[src/rtl/alu_datapath_core.sv]
// Multi-cycle register-bank datapath with a 6502-style ALU.
// One micro-op per command handshake; result and flags on a result handshake.
module alu_datapath_core #(
  parameter int DATA_WIDTH = 8,
  parameter int NUM_REGS   = 8,
  parameter int SEL_WIDTH  = 3
) (
  input  logic                  clk,
  input  logic                  reset,
  input  logic                  cmd_valid,
  output logic                  cmd_ready,
  input  logic [3:0]            cmd_op,
  input  logic [SEL_WIDTH-1:0]  cmd_sel_a,
  input  logic [SEL_WIDTH-1:0]  cmd_sel_b,
  input  logic                  cmd_use_imm,
  input  logic [DATA_WIDTH-1:0] cmd_imm,
  input  logic [SEL_WIDTH-1:0]  cmd_sel_d,
  output logic                  res_valid,
  input  logic                  res_ready,
  output logic [DATA_WIDTH-1:0] res_data,
  output logic [3:0]            res_flags,
  input  logic [SEL_WIDTH-1:0]  dbg_sel,
  output logic [DATA_WIDTH-1:0] dbg_data
);

  localparam int W = DATA_WIDTH;
  localparam logic [SEL_WIDTH:0] NREG = (SEL_WIDTH+1)'(NUM_REGS);

  localparam logic [3:0] OP_ADC = 4'd0;
  localparam logic [3:0] OP_SBC = 4'd1;
  localparam logic [3:0] OP_AND = 4'd2;
  localparam logic [3:0] OP_ORA = 4'd3;
  localparam logic [3:0] OP_EOR = 4'd4;
  localparam logic [3:0] OP_ASL = 4'd5;
  localparam logic [3:0] OP_LSR = 4'd6;
  localparam logic [3:0] OP_ROL = 4'd7;
  localparam logic [3:0] OP_ROR = 4'd8;
  localparam logic [3:0] OP_INC = 4'd9;
  localparam logic [3:0] OP_DEC = 4'd10;
  localparam logic [3:0] OP_PAS = 4'd11;
  localparam logic [3:0] OP_CMP = 4'd12;
  localparam logic [3:0] OP_BIT = 4'd13;

  typedef enum logic [2:0] {
    S_IDLE,
    S_FETCH,
    S_EXEC,
    S_WB,
    S_RESP
  } state_t;

  state_t state;
  state_t state_nx;

  logic [W-1:0]         regs [NUM_REGS];
  logic [3:0]           status;
  logic [3:0]           op_q;
  logic [SEL_WIDTH-1:0] sa_q;
  logic [SEL_WIDTH-1:0] sb_q;
  logic [SEL_WIDTH-1:0] sd_q;
  logic                 imm_q_sel;
  logic [W-1:0]         imm_q;
  logic [W-1:0]         a_q;
  logic [W-1:0]         b_q;
  logic [W-1:0]         res_q;
  logic [3:0]           flag_q;

  logic [W-1:0] rd_a;
  logic [W-1:0] rd_b;
  logic         wr_en;

  // Out-of-range selects read as zero and never write.
  assign rd_a = ({1'b0, sa_q} < NREG) ? regs[sa_q] : '0;
  assign rd_b = ({1'b0, sb_q} < NREG) ? regs[sb_q] : '0;
  assign dbg_data = ({1'b0, dbg_sel} < NREG) ? regs[dbg_sel] : '0;
  assign wr_en = (op_q < OP_CMP) && ({1'b0, sd_q} < NREG);

  logic [W-1:0] bb;
  logic         cin;
  logic [W:0]   sum;
  logic [W-1:0] alu_r;
  logic [3:0]   alu_f;
  logic         upd;
  logic         fn;
  logic         fv;
  logic         fz;
  logic         fc;
  logic         add_ov;

  always_comb begin
    bb     = (op_q == OP_SBC || op_q == OP_CMP) ? ~b_q : b_q;
    cin    = (op_q == OP_CMP) ? 1'b1 : status[0];
    sum    = {1'b0, a_q} + {1'b0, bb} + (W+1)'(cin);
    add_ov = (a_q[W-1] == bb[W-1]) && (sum[W-1] != a_q[W-1]);
    alu_r  = '0;
    upd    = 1'b1;
    fn     = status[3];
    fv     = status[2];
    fz     = status[1];
    fc     = status[0];
    unique case (op_q)
      OP_ADC, OP_SBC: begin
        alu_r = sum[W-1:0];
        fc    = sum[W];
        fv    = add_ov;
      end
      OP_AND: alu_r = a_q & b_q;
      OP_ORA: alu_r = a_q | b_q;
      OP_EOR: alu_r = a_q ^ b_q;
      OP_ASL: begin
        alu_r = {a_q[W-2:0], 1'b0};
        fc    = a_q[W-1];
      end
      OP_LSR: begin
        alu_r = {1'b0, a_q[W-1:1]};
        fc    = a_q[0];
      end
      OP_ROL: begin
        alu_r = {a_q[W-2:0], status[0]};
        fc    = a_q[W-1];
      end
      OP_ROR: begin
        alu_r = {status[0], a_q[W-1:1]};
        fc    = a_q[0];
      end
      OP_INC: alu_r = a_q + 1'b1;
      OP_DEC: alu_r = a_q - 1'b1;
      OP_PAS: alu_r = b_q;
      OP_CMP: begin
        alu_r = sum[W-1:0];
        fc    = sum[W];
      end
      OP_BIT: begin
        alu_r = a_q & b_q;
        fv    = b_q[W-2];
      end
      default: upd = 1'b0;
    endcase
    if (upd) begin
      fn = alu_r[W-1];
      fz = (alu_r == '0);
      if (op_q == OP_BIT) fn = b_q[W-1];
    end
    alu_f = {fn, fv, fz, fc};
  end

  always_comb begin
    state_nx = state;
    unique case (state)
      S_IDLE:  if (cmd_valid) state_nx = S_FETCH;
      S_FETCH: state_nx = S_EXEC;
      S_EXEC:  state_nx = S_WB;
      S_WB:    state_nx = S_RESP;
      S_RESP:  if (res_ready) state_nx = S_IDLE;
      default: state_nx = S_IDLE;
    endcase
  end

  assign cmd_ready = (state == S_IDLE);
  assign res_valid = (state == S_RESP);
  assign res_data  = res_q;
  assign res_flags = status;

  always_ff @(posedge clk) begin
    if (reset) begin
      state     <= S_IDLE;
      status    <= '0;
      op_q      <= '0;
      sa_q      <= '0;
      sb_q      <= '0;
      sd_q      <= '0;
      imm_q_sel <= 1'b0;
      imm_q     <= '0;
      a_q       <= '0;
      b_q       <= '0;
      res_q     <= '0;
      flag_q    <= '0;
      for (int i = 0; i < NUM_REGS; i++) regs[i] <= '0;
    end else begin
      state <= state_nx;
      unique case (state)
        S_IDLE: begin
          if (cmd_valid) begin
            op_q      <= cmd_op;
            sa_q      <= cmd_sel_a;
            sb_q      <= cmd_sel_b;
            sd_q      <= cmd_sel_d;
            imm_q_sel <= cmd_use_imm;
            imm_q     <= cmd_imm;
          end
        end
        S_FETCH: begin
          a_q <= rd_a;
          b_q <= imm_q_sel ? imm_q : rd_b;
        end
        S_EXEC: begin
          res_q  <= alu_r;
          flag_q <= alu_f;
        end
        S_WB: begin
          status <= flag_q;
          if (wr_en) regs[sd_q] <= res_q;
        end
        default: ;
      endcase
    end
  end

endmodule

[config.mk]
export PLATFORM = asap7
export DESIGN_NAME = alu_datapath_core
export DESIGN_NICKNAME = d
export VERILOG_FILES = /design/src/rtl/alu_datapath_core.sv
export SDC_FILE = /design/constraint.sdc
export NUM_CORES = 1
export LEC_CHECK = 0
export ABC_AREA = 1
export BUFFER_PORTS_ARGS = -buffer_cell BUFx2_ASAP7_75t_R
export CORE_UTILIZATION = 50
export CORNER = BC
export CTS_BUF_LIST = BUFx8_ASAP7_75t_R
export DETAILED_ROUTE_END_ITERATION = 6
export GPL_TIMING_DRIVEN = 0
export HOLD_SLACK_MARGIN = 2.0
export PLACE_DENSITY = 0.79
export SYNTH_ARGS = -nofsm -noshare
export SYNTH_HDL_FRONTEND = slang
export SYNTH_SLANG_ARGS = --single-unit
[constraint.sdc]
# times in ps, capacitances in fF
create_clock -name clk -period 520 [get_ports clk]
set_input_delay 104 -clock clk [delete_from_list [all_inputs] [get_ports clk]]
set_output_delay 104 -clock clk [all_outputs]
set_load 1 [all_outputs]
==> out/results.tsv, run 1 <==
stage	metric	value	unit
floorplan	initial_core_util	51.0	%
yosys	netlist_area	122	um2
timing	setup_viol	0	
yosys	yosysUniqueCellTypes	38	
floorplan	die-area	312	um2
yosys	seq_area_frac_synth	29.5	%
routing	drt_wl_total	3.06	mm
critical_path	worstPathCellList	BUFx12f -> AND2x4 -> NAND2x2 -> NAND2x2 -> XOR2x2 -> FAx1 -> INVx1 -> FAx1 -> INVx1 -> AOI21x1 -> NAND2x1 -> NOR2x1 -> NAND3x1 -> NOR2x1 -> NAND2x1 -> NOR2x1 -> NAND2x1 -> NOR2x1 -> NAND3x1 -> AOI21x1	
routing	vias	9798	
timing	drv_slew	0	
critical_path	arrival	442	ps
place	hpwl	2.39	mm
timing	setup_ws	122	ps
critical_path	required	564	ps
cells_and_area	final_area	134	um2
global_route	grt_first_pass_wirelength	4.64	mm
floorplan	die_h	17.7	um
cts	clkSlewWorstSetupHoldPaths	12	ps
critical_path	cp_max_fo	9	
routing	firstDrtPassIters	4	
yosys	synth_area_per_cell	0.118	um2
yosys	syn_nets	1069	
min_path	hold_path_class	reg2reg	
routing	drtIter0Drc	303	
cts	post_cts_resized	0	
cts	cts_buffer_depth	2	
place	post-place-ws	122	ps
cts	cts_sinks	124	
pwr	p_per_area	7740	nW/um2
yosys	ys_ff_latch	124	
pwr	p_leak	0.0847	uW
routing	drt.antenna.violating_nets	0	
pwr	vdd_drop_max	0.00276	V
status	status	finished clean	
cts	cts_hold_buffers	0	
routing	wl_per_cell	2.49	um
critical_path	max_stage_delay	44	ps
routing	viasPerCell	7.97	
cells_and_area	final_common_cell	AO21x1	
cells_and_area	stdcell_count	1229	
timing	min_period	398	ps
timing	maxSlewHeadroom	73.2	%
cts	post-cts-setup-buffers	0	
critical_path	crit_slowest_cell	FAx1	
critical_path	cp-end-kind	flop	
timing	fmax	2510	MHz
global_route	first_global_vias	8664	
critical_path	path_class	reg2reg	
critical_path	crit_path_frequent_cell	NOR2x1	
yosys	yosysWarnings	1	
timing	tns	0	ps
critical_path	crit_family	simple AND/OR/NAND/NOR gates	
floorplan	core_area	240	um2
place	gp_congestion	0.632	
critical_path	crit_path_start_kind	flop	
cts	ctsRootBufferMaster	BUFx8	
place	placed_cell_area	129	um2
cells_and_area	layout-drive-gt1-share	27.3	%
critical_path	rrSetupSlack	122	ps
global_route	grt.total_usage	12.0	%
floorplan	dieWidth	17.7	um
timing	skew	4.06	ps
cts	cts_made_buffers	17	
cells_and_area	synthToLayoutAreaGrowth	9.12	%
floorplan	rows	57	
cts	h-tree-depth	4	
global_route	grt_max_degree	17	
cells_and_area	n_fill_cell	1266	
yosys	syn_inst	1036	
place	port_buffers	47	
place	dp.cells	1197	
floorplan	ioPinCount	51	
routing	drc	0	
global_route	grt_overflow	0	
cells_and_area	final_util	55.6	%
cells_and_area	diodes	0	
timing	hold_viol_final	0	
critical_path	crit_buf_inv	3	
timing	max_slew.worst_pin.slew	85.8	ps
cells_and_area	layout_common_cells	AO21x1, INVx1, DFFHQNx1, BUFx2, OA21x2	
timing	rsz0062_at_grt	no	
timing	fin_crit_sh	76.5	%
cts	cts_tree	built	
cts	insertion_delay	49	ps
cells_and_area	layout.nets	1135	
run	timing.max_cap.violations	0	
==> kinds of logic after synthesis <==
family | count (synthesis) | share of synthesized area [%]
AND/OR/NAND/NOR | 198 | 16.0
XOR/XNOR | 13 | 1.73
buffers and inverters | 206 | 9.23
AO/OA/AOI/OAI | 490 | 42.8
adder cells (fa/ha/maj) | 5 | 0.774
flip-flops | 124 | 29.5
==> path summary, 6_finish.rpt <==
path / startpoint / endpoint / cells after the start
worst min register to register: res_data[6] / res_data[6] / 1
worst max-delay path: op_q[0] / flag_q[1] / 20
worst min-delay path: res_data[6] / res_data[6] / 1
worst max register to register: op_q[0] / flag_q[1] / 20
==> flip-flops by register name, summed over array words and instances (netlist names), 4 cells and up, named ones only <==
| register | flops |
|---|---|
| imm_q | 8 |
| op_q | 4 |
| res_flags | 4 |
| flag_q | 4 |
| res_data | 8 |
| a_q | 8 |
| regs | 64 |
| b_q | 8 |
==> power breakdown <==
group          internal, uW  total (uW)  switching (uW)
Sequential              383         397            14.0
Clock                   163         325             161
Combinational           130         312             182
Total                   677        1030             357
==> cell usage after synthesis <==
| master | number | area [um2] |
|---|---|---|
| INVx6 | 1 | 0.117 |
| NAND2x2 | 9 | 1.31 |
| NAND3x1 | 13 | 2.08 |
| OR5x1 | 1 | 0.117 |
| AOI211x1 | 5 | 0.875 |
| INVx2 | 4 | 0.233 |
| AO21x1 | 198 | 17.3 |
| AND2x2 | 9 | 0.787 |
| OR4x1 | 1 | 0.102 |
| AND2x4 | 1 | 0.146 |
| OA22x2 | 2 | 0.292 |
| NOR3x1 | 1 | 0.160 |
| AO22x1 | 65 | 8.53 |
| OA211x2 | 30 | 3.50 |
| BUFx6f | 3 | 0.437 |
| FAx1 | 4 | 0.816 |
| AND3x1 | 18 | 1.57 |
| DFFHQNx1 | 124 | 36.2 |
| AO221x1 | 2 | 0.292 |
| AOI221x1 | 10 | 2.04 |
| MAJx2 | 1 | 0.131 |
| NAND2x1 | 83 | 7.26 |
| OAI21x1 | 42 | 4.90 |
| AOI21x1 | 42 | 4.90 |
| BUFx12f | 1 | 0.262 |
| BUFx2 | 53 | 3.86 |
| OR3x1 | 2 | 0.175 |
| INVx1 | 142 | 6.21 |
| XOR2x2 | 11 | 1.76 |
| AND4x1 | 3 | 0.306 |
| NOR2x2 | 9 | 1.31 |
| OR2x2 | 3 | 0.262 |
| AO32x1 | 1 | 0.117 |
| NOR2x1 | 45 | 3.94 |
| AOI22x1 | 4 | 0.583 |
| BUFx3 | 2 | 0.175 |
| XOR2x1 | 2 | 0.350 |
| OA21x2 | 89 | 9.08 |
==> per-stage QoR <==
stage	total power, uW	hold slack, ps
floorplan	672	39.1
global placement	715	40.4
detailed placement	717	40.1
CTS	1030	41.0
global route	1060	42.5
finish	1030	40.8
==> cell type report <==
| class | instances | area, um2 | share of cell area [%] |
|---|---|---|---|
| Sequential cell | 124 | 36.2 | 27.1 |
| Tap cell | 114 | 3.32 | 2.49 |
| Clock buffer | 17 | 2.97 | 2.23 |
| Clock inverter | 15 | 1.44 | 1.08 |
| Buffer | 59 | 4.74 | 3.55 |
| Timing Repair Buffer | 47 | 3.43 | 2.56 |
| Inverter | 147 | 6.56 | 4.91 |
| Multi-Input combinational cell | 706 | 75.0 | 56.1 |
==> per-layer routing <==
metal | part of all wire, % | up-vias | routed length [um] | global-route usage, %
M7 | 0 | - | 0 | 0
M6 | 0 | 0 | 0 | 0
M5 | 3.1 | 0 | 95 | 2.78
M4 | 12 | 95 | 361 | 2.62
M3 | 50 | 667 | 1520 | 24.6
M2 | 35 | 5335 | 1080 | 28.6
M1 | - | 3701 | - | -
Note: power is estimated with default switching activity, not from simulation.
==> run 2: changes to the inputs <==
--- a/config.mk
+++ b/config.mk
@@ -13,7 +13,7 @@
 export DETAILED_ROUTE_END_ITERATION = 6
 export GPL_TIMING_DRIVEN = 0
 export HOLD_SLACK_MARGIN = 2.0
-export PLACE_DENSITY = 0.79
+export PLACE_DENSITY = 0.82
 export SYNTH_ARGS = -nofsm -noshare
 export SYNTH_HDL_FRONTEND = slang
 export SYNTH_SLANG_ARGS = --single-unit
==> constraint.sdc (replaced) <==
# times in ps, capacitances in fF
create_clock -name clk -period 320 [get_ports clk]
set_input_delay 64 -clock clk [delete_from_list [all_inputs] [get_ports clk]]
set_output_delay 64 -clock clk [all_outputs]
set_load 1 [all_outputs]
==> run 2 against run 1 <==
The run now ends with negative setup slack unresolved. Critical path depth decreased by 3. Worst setup slack got worse by 140 ps. Register-to-register slack got worse by 140 ps. Cell area increased by 0.89%. Die area unchanged. Total power increased by 62%. Non-clock buffer count increased by 17. Critical endpoint unchanged. Sequential share of layout area decreased by 0.24 points. First-iteration DRC count decreased by 10%. Via count increased by 0.18%.
==> out/results.tsv, run 2 (synthesis gave the netlist of run 1 again) <==
stage	metric	value	unit
status	status	complete, but fails checks	
status	violations	negative setup slack	
timing	drv_slew	0	
critical_path	cp-end-kind	flop	
place	gp_congestion	0.637	
cells_and_area	layout.nets	1152	
cells_and_area	diodes	0	
critical_path	arrival	373	ps
timing	fin_crit_sh	105	%
cts	clkSlewWorstSetupHoldPaths	12	ps
pwr	p_leak	0.0867	uW
critical_path	crit_slowest_cell	FAx1	
timing	rsz0062_at_grt	yes	
cells_and_area	final_common_cell	AO21x1	
global_route	grt_max_degree	17	
floorplan	die_h	17.7	um
cells_and_area	synthToLayoutAreaGrowth	10.1	%
timing	max_slew.worst_pin.slew	82.4	ps
critical_path	required	356	ps
timing	maxSlewHeadroom	74.3	%
floorplan	core_area	240	um2
routing	drc	0	
global_route	first_global_vias	8867	
timing	setup_viol	1	
cells_and_area	layout-drive-gt1-share	28.5	%
cells_and_area	regArea	36.2	um2
cts	insertion_delay	48	ps
critical_path	crit_buf_inv	3	
critical_path	crit_path_start_kind	flop	
floorplan	initial_core_util	51.0	%
cts	cts_buffer_depth	2	
cells_and_area	largest_reg_flops	64	
routing	route.m3.wl	1.56	mm
routing	drt.antenna.violating_nets	0	
routing	wl_m2	1.05	mm
floorplan	rows	57	
min_path	hold_path_class	in2reg	
cells_and_area	n_fill_cell	1209	
floorplan	die-area	312	um2
place	hpwl	2.37	mm
routing	drtIter0Drc	272	
critical_path	path_class	reg2reg	
cts	cts_hold_buffers	0	
cts	cts_tree	built	
pwr	p_per_area	12400	nW/um2
routing	firstDrtPassIters	4	
critical_path	max_stage_delay	40	ps
timing	fmax	2970	MHz
timing	setup_ws	-16.4	ps
global_route	grt_overflow	0	
timing	skew	3.60	ps
cells_and_area	regMostFlops	regs	
timing	whs	35.4	ps
global_route	grt.total_usage	12.2	%
timing	min_period	336	ps
routing	drt_wl_total	3.06	mm
routing	wl_per_cell	2.46	um
cts	cts_made_buffers	17	
pwr	p_total	1680	uW
routing	vias	9816	
timing	hold_viol_final	0	
global_route	grt_first_pass_wirelength	4.71	mm
routing	viasPerCell	7.88	
routing	m4_length	380	um
critical_path	rrSetupSlack	-16	ps
critical_path	crit_family	adder cells	
cts	ctsRootBufferMaster	BUFx8	
place	port_buffers	47	
cells_and_area	layout_common_cells	AO21x1, INVx1, DFFHQNx1, BUFx2, OA21x2	
timing	tns	-16.4	ps
critical_path	cp_max_fo	5	
critical_path	worstPathCellList	BUFx6f -> BUFx3 -> NOR2x1 -> NAND2x2 -> MAJx2 -> FAx1 -> OAI21x1 -> INVx1 -> FAx1 -> AOI22x1 -> OA211x2 -> NAND2x1 -> AOI21x1 -> NAND2x1 -> NOR2x1 -> NAND3x1 -> AOI21x1	
run	timing.max_cap.violations	0	
cells_and_area	multiInputGateArea	75.1	um2
cts	cts_sinks	124	
pwr	vdd_drop_max	0.00405	V
floorplan	ioPinCount	51	
floorplan	dieWidth	17.7	um
cts	h-tree-depth	4	
cells_and_area	final_util	56.1	%
run 2: changes by cell type in the layout (fill, tap and decap cells not counted), sizes merged:
cell	before	now
BUF	123	141
CKINVDC	1	0
INV	161	160
run 2: final timing paths:
path                            depth (start not counted)           to          from
worst min register to register                          1  res_data[6]   res_data[6]
worst max-delay path                                   17    flag_q[1]       op_q[3]
worst min-delay path                                    2      sa_q[0]  cmd_sel_a[0]
worst max register to register                         17    flag_q[1]       op_q[3]
run 2: metal layers:
metal	part of all wire (%)	global-route usage (%)
M2	34	27.9
M3	51	25.8
M4	12	2.79
M5	2.4	2.58
M6	0.065	0
M7	0	0
run 2: per-stage QoR:
| stage | std cells | worst slack (ps) | instance area, um2 |
|---|---|---|---|
| 2_1_floorplan | 1036 | -39.5 | 122 |
| 3_3_place_gp | 1197 | -71.4 | 129 |
| 3_5_place_dp | 1197 | -71.0 | 129 |
| 4_1_cts | 1244 | -21.8 | 135 |
| 5_1_grt | 1245 | -29.5 | 135 |
| 6_report | 1245 | -16.4 | 135 |
run 2: area by class of cell:
class,instances,share of cell area [%]
Buffer,59,3.49
Clock buffer,18,2.34
Sequential cell,124,26.8
Clock inverter,13,0.703
Multi-Input combinational cell,706,55.7
Inverter,147,4.87
Timing Repair Buffer,64,3.64
Tap cell,114,2.47
run 2: report_power, final:
part / leakage [uW] / total (uW) / internal (uW) / switching (uW)
combinational: 0.0630 / 519 / 220 / 299
clock: 0.00338 / 514 / 271 / 243
sequential: 0.0203 / 645 / 623 / 21.8
total: 0.0867 / 1680 / 1110 / 564
run 2: what timing repair did:
item	in CTS	in global routing
gates resized for setup	1	0
endpoints found under the hold margin	0	0
endpoints found under the setup margin	9	2
pin swaps	10	6
setup buffers	16	1
run 2: worst reg2reg max path, stage by stage, from the launching register on:
cell      delay (ps)
DFFHQNx1          39
BUFx6f            16
BUFx3             16
NOR2x1            18
NAND2x2           17
MAJx2             22
FAx1              21
OAI21x1           19
INVx1             15
FAx1              40
AOI22x1           15
OA211x2           22
NAND2x1            9
AOI21x1           17
NAND2x1           11
NOR2x1            10
NAND3x1            9
AOI21x1           10
==> run 3: changes to the inputs <==
--- a/config.mk
+++ b/config.mk
@@ -5,7 +5,7 @@
 export SDC_FILE = /design/constraint.sdc
 export NUM_CORES = 1
 export LEC_CHECK = 0
-export ABC_AREA = 1
+export ABC_AREA = 0
 export BUFFER_PORTS_ARGS = -buffer_cell BUFx2_ASAP7_75t_R
 export CORE_UTILIZATION = 50
 export CORNER = BC
==> run 3 against run 2 <==
Sequential share of layout area fell by 2.0 points. Critical path type unchanged. Flip-flop and latch count did not move. Worst setup slack got worse by 60 ps. Largest power group is now combinational cells. Register-to-register slack got worse by 60 ps. Core utilization rose by 0.56 points. The run still ends with negative setup slack unresolved.
==> out/results.tsv, run 3 <==
stage	metric	value	unit
routing	route.m3.wl	1.79	mm
timing	min_period	397	ps
routing	viasPerCell	8.51	
cts	insertion_delay	53	ps
place	dp.cells	1272	
routing	top_layer	M5	
timing	setup_viol	10	
floorplan	rows	59	
timing	skew	8.60	ps
cells_and_area	stdcell_count	1328	
yosys	synth-async-reset-ratio	0	%
routing	firstDrtPassIters	4	
cts	cts_hold_buffers	0	
yosys	syn_inst	1106	
routing	wl_per_cell	2.64	um
cells_and_area	diodes	0	
critical_path	arrival	446	ps
yosys	netlist_area	131	um2
cells_and_area	regMostFlops	regs	
routing	drc	0	
timing	rsz0062_at_grt	yes	
place	port_buffers	48	
yosys	synth_common_cells	OA211x2, OR3x1, DFFHQNx1, NAND2x1, BUFx2	
pwr	intPower	1250	uW
yosys	synth_top_cell_by_area	DFFHQNx1	
yosys	yosysUniqueCellTypes	44	
critical_path	required	369	ps
floorplan	die_h	18.2	um
status	violations	negative setup slack	
cells_and_area	largest_reg_flops	64	
cts	cts_sinks	124	
routing	wl_m2	1.15	mm
pwr	pwr-share-comb	36.2	%
pwr	switching_share	34.6	%
pwr	vdd_drop_max	0.00573	V
cells_and_area	n_fill_cell	1326	
cells_and_area	layout_common_cells	BUFx2, OA211x2, OR3x1, DFFHQNx1, NAND2x1	
timing	hold_viol_final	0	
timing	maxSlewHeadroom	78.5	%
timing	drv_slew	0	
cts	cts_made_buffers	17	
pwr	pwr-share-seq	34.3	%
routing	drt_wl_total	3.50	mm
cts	clkSlewWorstSetupHoldPaths	15	ps
pwr	p_leak	0.100	uW
timing	fin_crit_sh	124	%
yosys	synthMostInstantiatedCell	OA211x2	
place	hpwl	2.63	mm
place	gp_congestion	0.651	
timing	max_slew.worst_pin.slew	68.9	ps
cells_and_area	layout-drive-gt1-share	40.4	%
floorplan	die-area	330	um2
critical_path	cp_max_fo	6	
routing	drtIter0Drc	405	
yosys	yosys-top-cells-area	DFFHQNx1, OA211x2, OR3x1	
cts	ctsRootBufferMaster	BUFx8	
pwr	p_per_area	13100	nW/um2
cells_and_area	synthToLayoutAreaGrowth	11.5	%
timing	setup_ws	-76.8	ps
cells_and_area	layout.nets	1230	
pwr	p_total	1920	uW
status	status	complete, but fails checks	
cts	cts_tree	built	
global_route	grt.total_usage	12.5	%
pwr	pwr-share-clk	29.4	%
pwr	p_sw	664	uW
yosys	ys_ff_latch	124	
global_route	first_global_vias	9826	
yosys	yosysWarnings	1	
routing	m4_length	432	um
floorplan	core_area	257	um2
global_route	grt_overflow	0	
yosys	syn_nets	1139	
cts	cts_buffer_depth	2	
floorplan	ioPinCount	51	
run	timing.max_cap.violations	0	
global_route	grt_first_pass_wirelength	5.17	mm
place	placed_cell_area	138	um2
floorplan	dieWidth	18.2	um
yosys	synth_area_per_cell	0.118	um2
routing	vias	11300	
timing	fmax	2520	MHz
yosys	seq_area_frac_synth	27.6	%
floorplan	initial_core_util	50.9	%
cts	h-tree-depth	4	
cells_and_area	final_area	146	um2
routing	drt.antenna.violating_nets	0	
cells_and_area	final_common_cell	BUFx2	
yosys	yosysTopAreaCellShare	27.6	%
global_route	grt_max_degree	17	
critical_path	path_class	reg2reg	
critical_path	crit_path_start_kind	flop	
critical_path	cp-end-kind	flop	
min_path	hold_path_class	in2reg	
yosys	synthFlopType	DFFHQNx1	
-- run 3: changes by cell type after synthesis, moves of 37 or more --
cell	previous run	this run
OA21x2	89	31
OA211x2	30	140
OAI21x1	42	85
AO22x1	65	3
OR3x1	2	125
AO21x1	198	72
AOI21x1	42	5
INVx1	142	86
BUFx2	53	94
-- run 3: per-layer routing --
metal / GRT usage (%) / up-vias
M5: 3.36 / 0
M1: - / 4117
M7: 0 / -
M6: 0 / 0
M3: 26.7 / 965
M4: 2.62 / 121
M2: 28.0 / 6103
-- run 3: logic make-up after synthesis --
family          after synthesis  share of synthesized area [%]
compound gates              376                           33.4
xor+xnor                     23                           2.83
fa+ha+maj                     6                          0.825
buf+inv                     192                           9.11
flops                       124                           27.6
simple gates                385                           26.2
-- run 3: final cells by class --
cell class	instances	area, um2	share of cell area, %
plain buffers	100	7.68	5.27
clock buffers	18	3.15	2.16
clock inverters	14	2.17	1.49
inverters	90	4.20	2.88
multi-input cells	790	83.2	57.0
flip-flops and latches	124	36.2	24.8
well taps	118	3.44	2.36
repair buffers	74	5.86	4.02
-- run 3: through the flow --
step	worst slack [ps]	util, %	setup TNS [ps]	hold WS [ps]
floorplan	-82.3	-	-513	41.8
global placement	-115	53.6	-815	42.8
detailed placement	-117	53.6	-834	42.6
CTS	-70.5	56.3	-529	31.9
global route	-83.1	56.7	-619	28.6
finish	-76.8	56.7	-543	30.0
-- run 3: critical path, stage by stage (launching register included) --
cell	delay [ps]
DFFHQNx1	40
BUFx6f	16
INVx6	6
OR4x1	35
NAND2x2	13
XNOR2x2	24
FAx1	18
BUFx3	22
OR2x6	20
AND5x2	23
AO221x1	27
BUFx6f	16
OA22x2	20
OA33x2	31
OR5x1	34
AND3x4	21
AO32x1	21
-- run 3: path summary, 6_finish.rpt --
kind                            startpoint          to  slack [ps]  depth (start not counted)
worst max-delay path               op_q[1]   flag_q[1]         -77                         16
worst min-delay path             res_ready    state[2]          30                          3
worst max register to register     op_q[1]   flag_q[1]         -77                         16
worst min register to register  regs[7][6]  regs[7][6]          43                          2
-- run 3: timing repair --
item                       in CTS  in global routing
pin swaps                      13                  4
resized for setup               9                 10
setup buffers                  17                  9
setup endpoints to repair      11                 10
-- run 3: power by group through the flow --
stage	logic [uW]	clock network, uW	registers (uW)
after floorplan	568	0	672
after global routing	716	580	659
after detailed placement	657	0	677
after global placement	652	0	676
after CTS	676	564	659
final	695	564	659
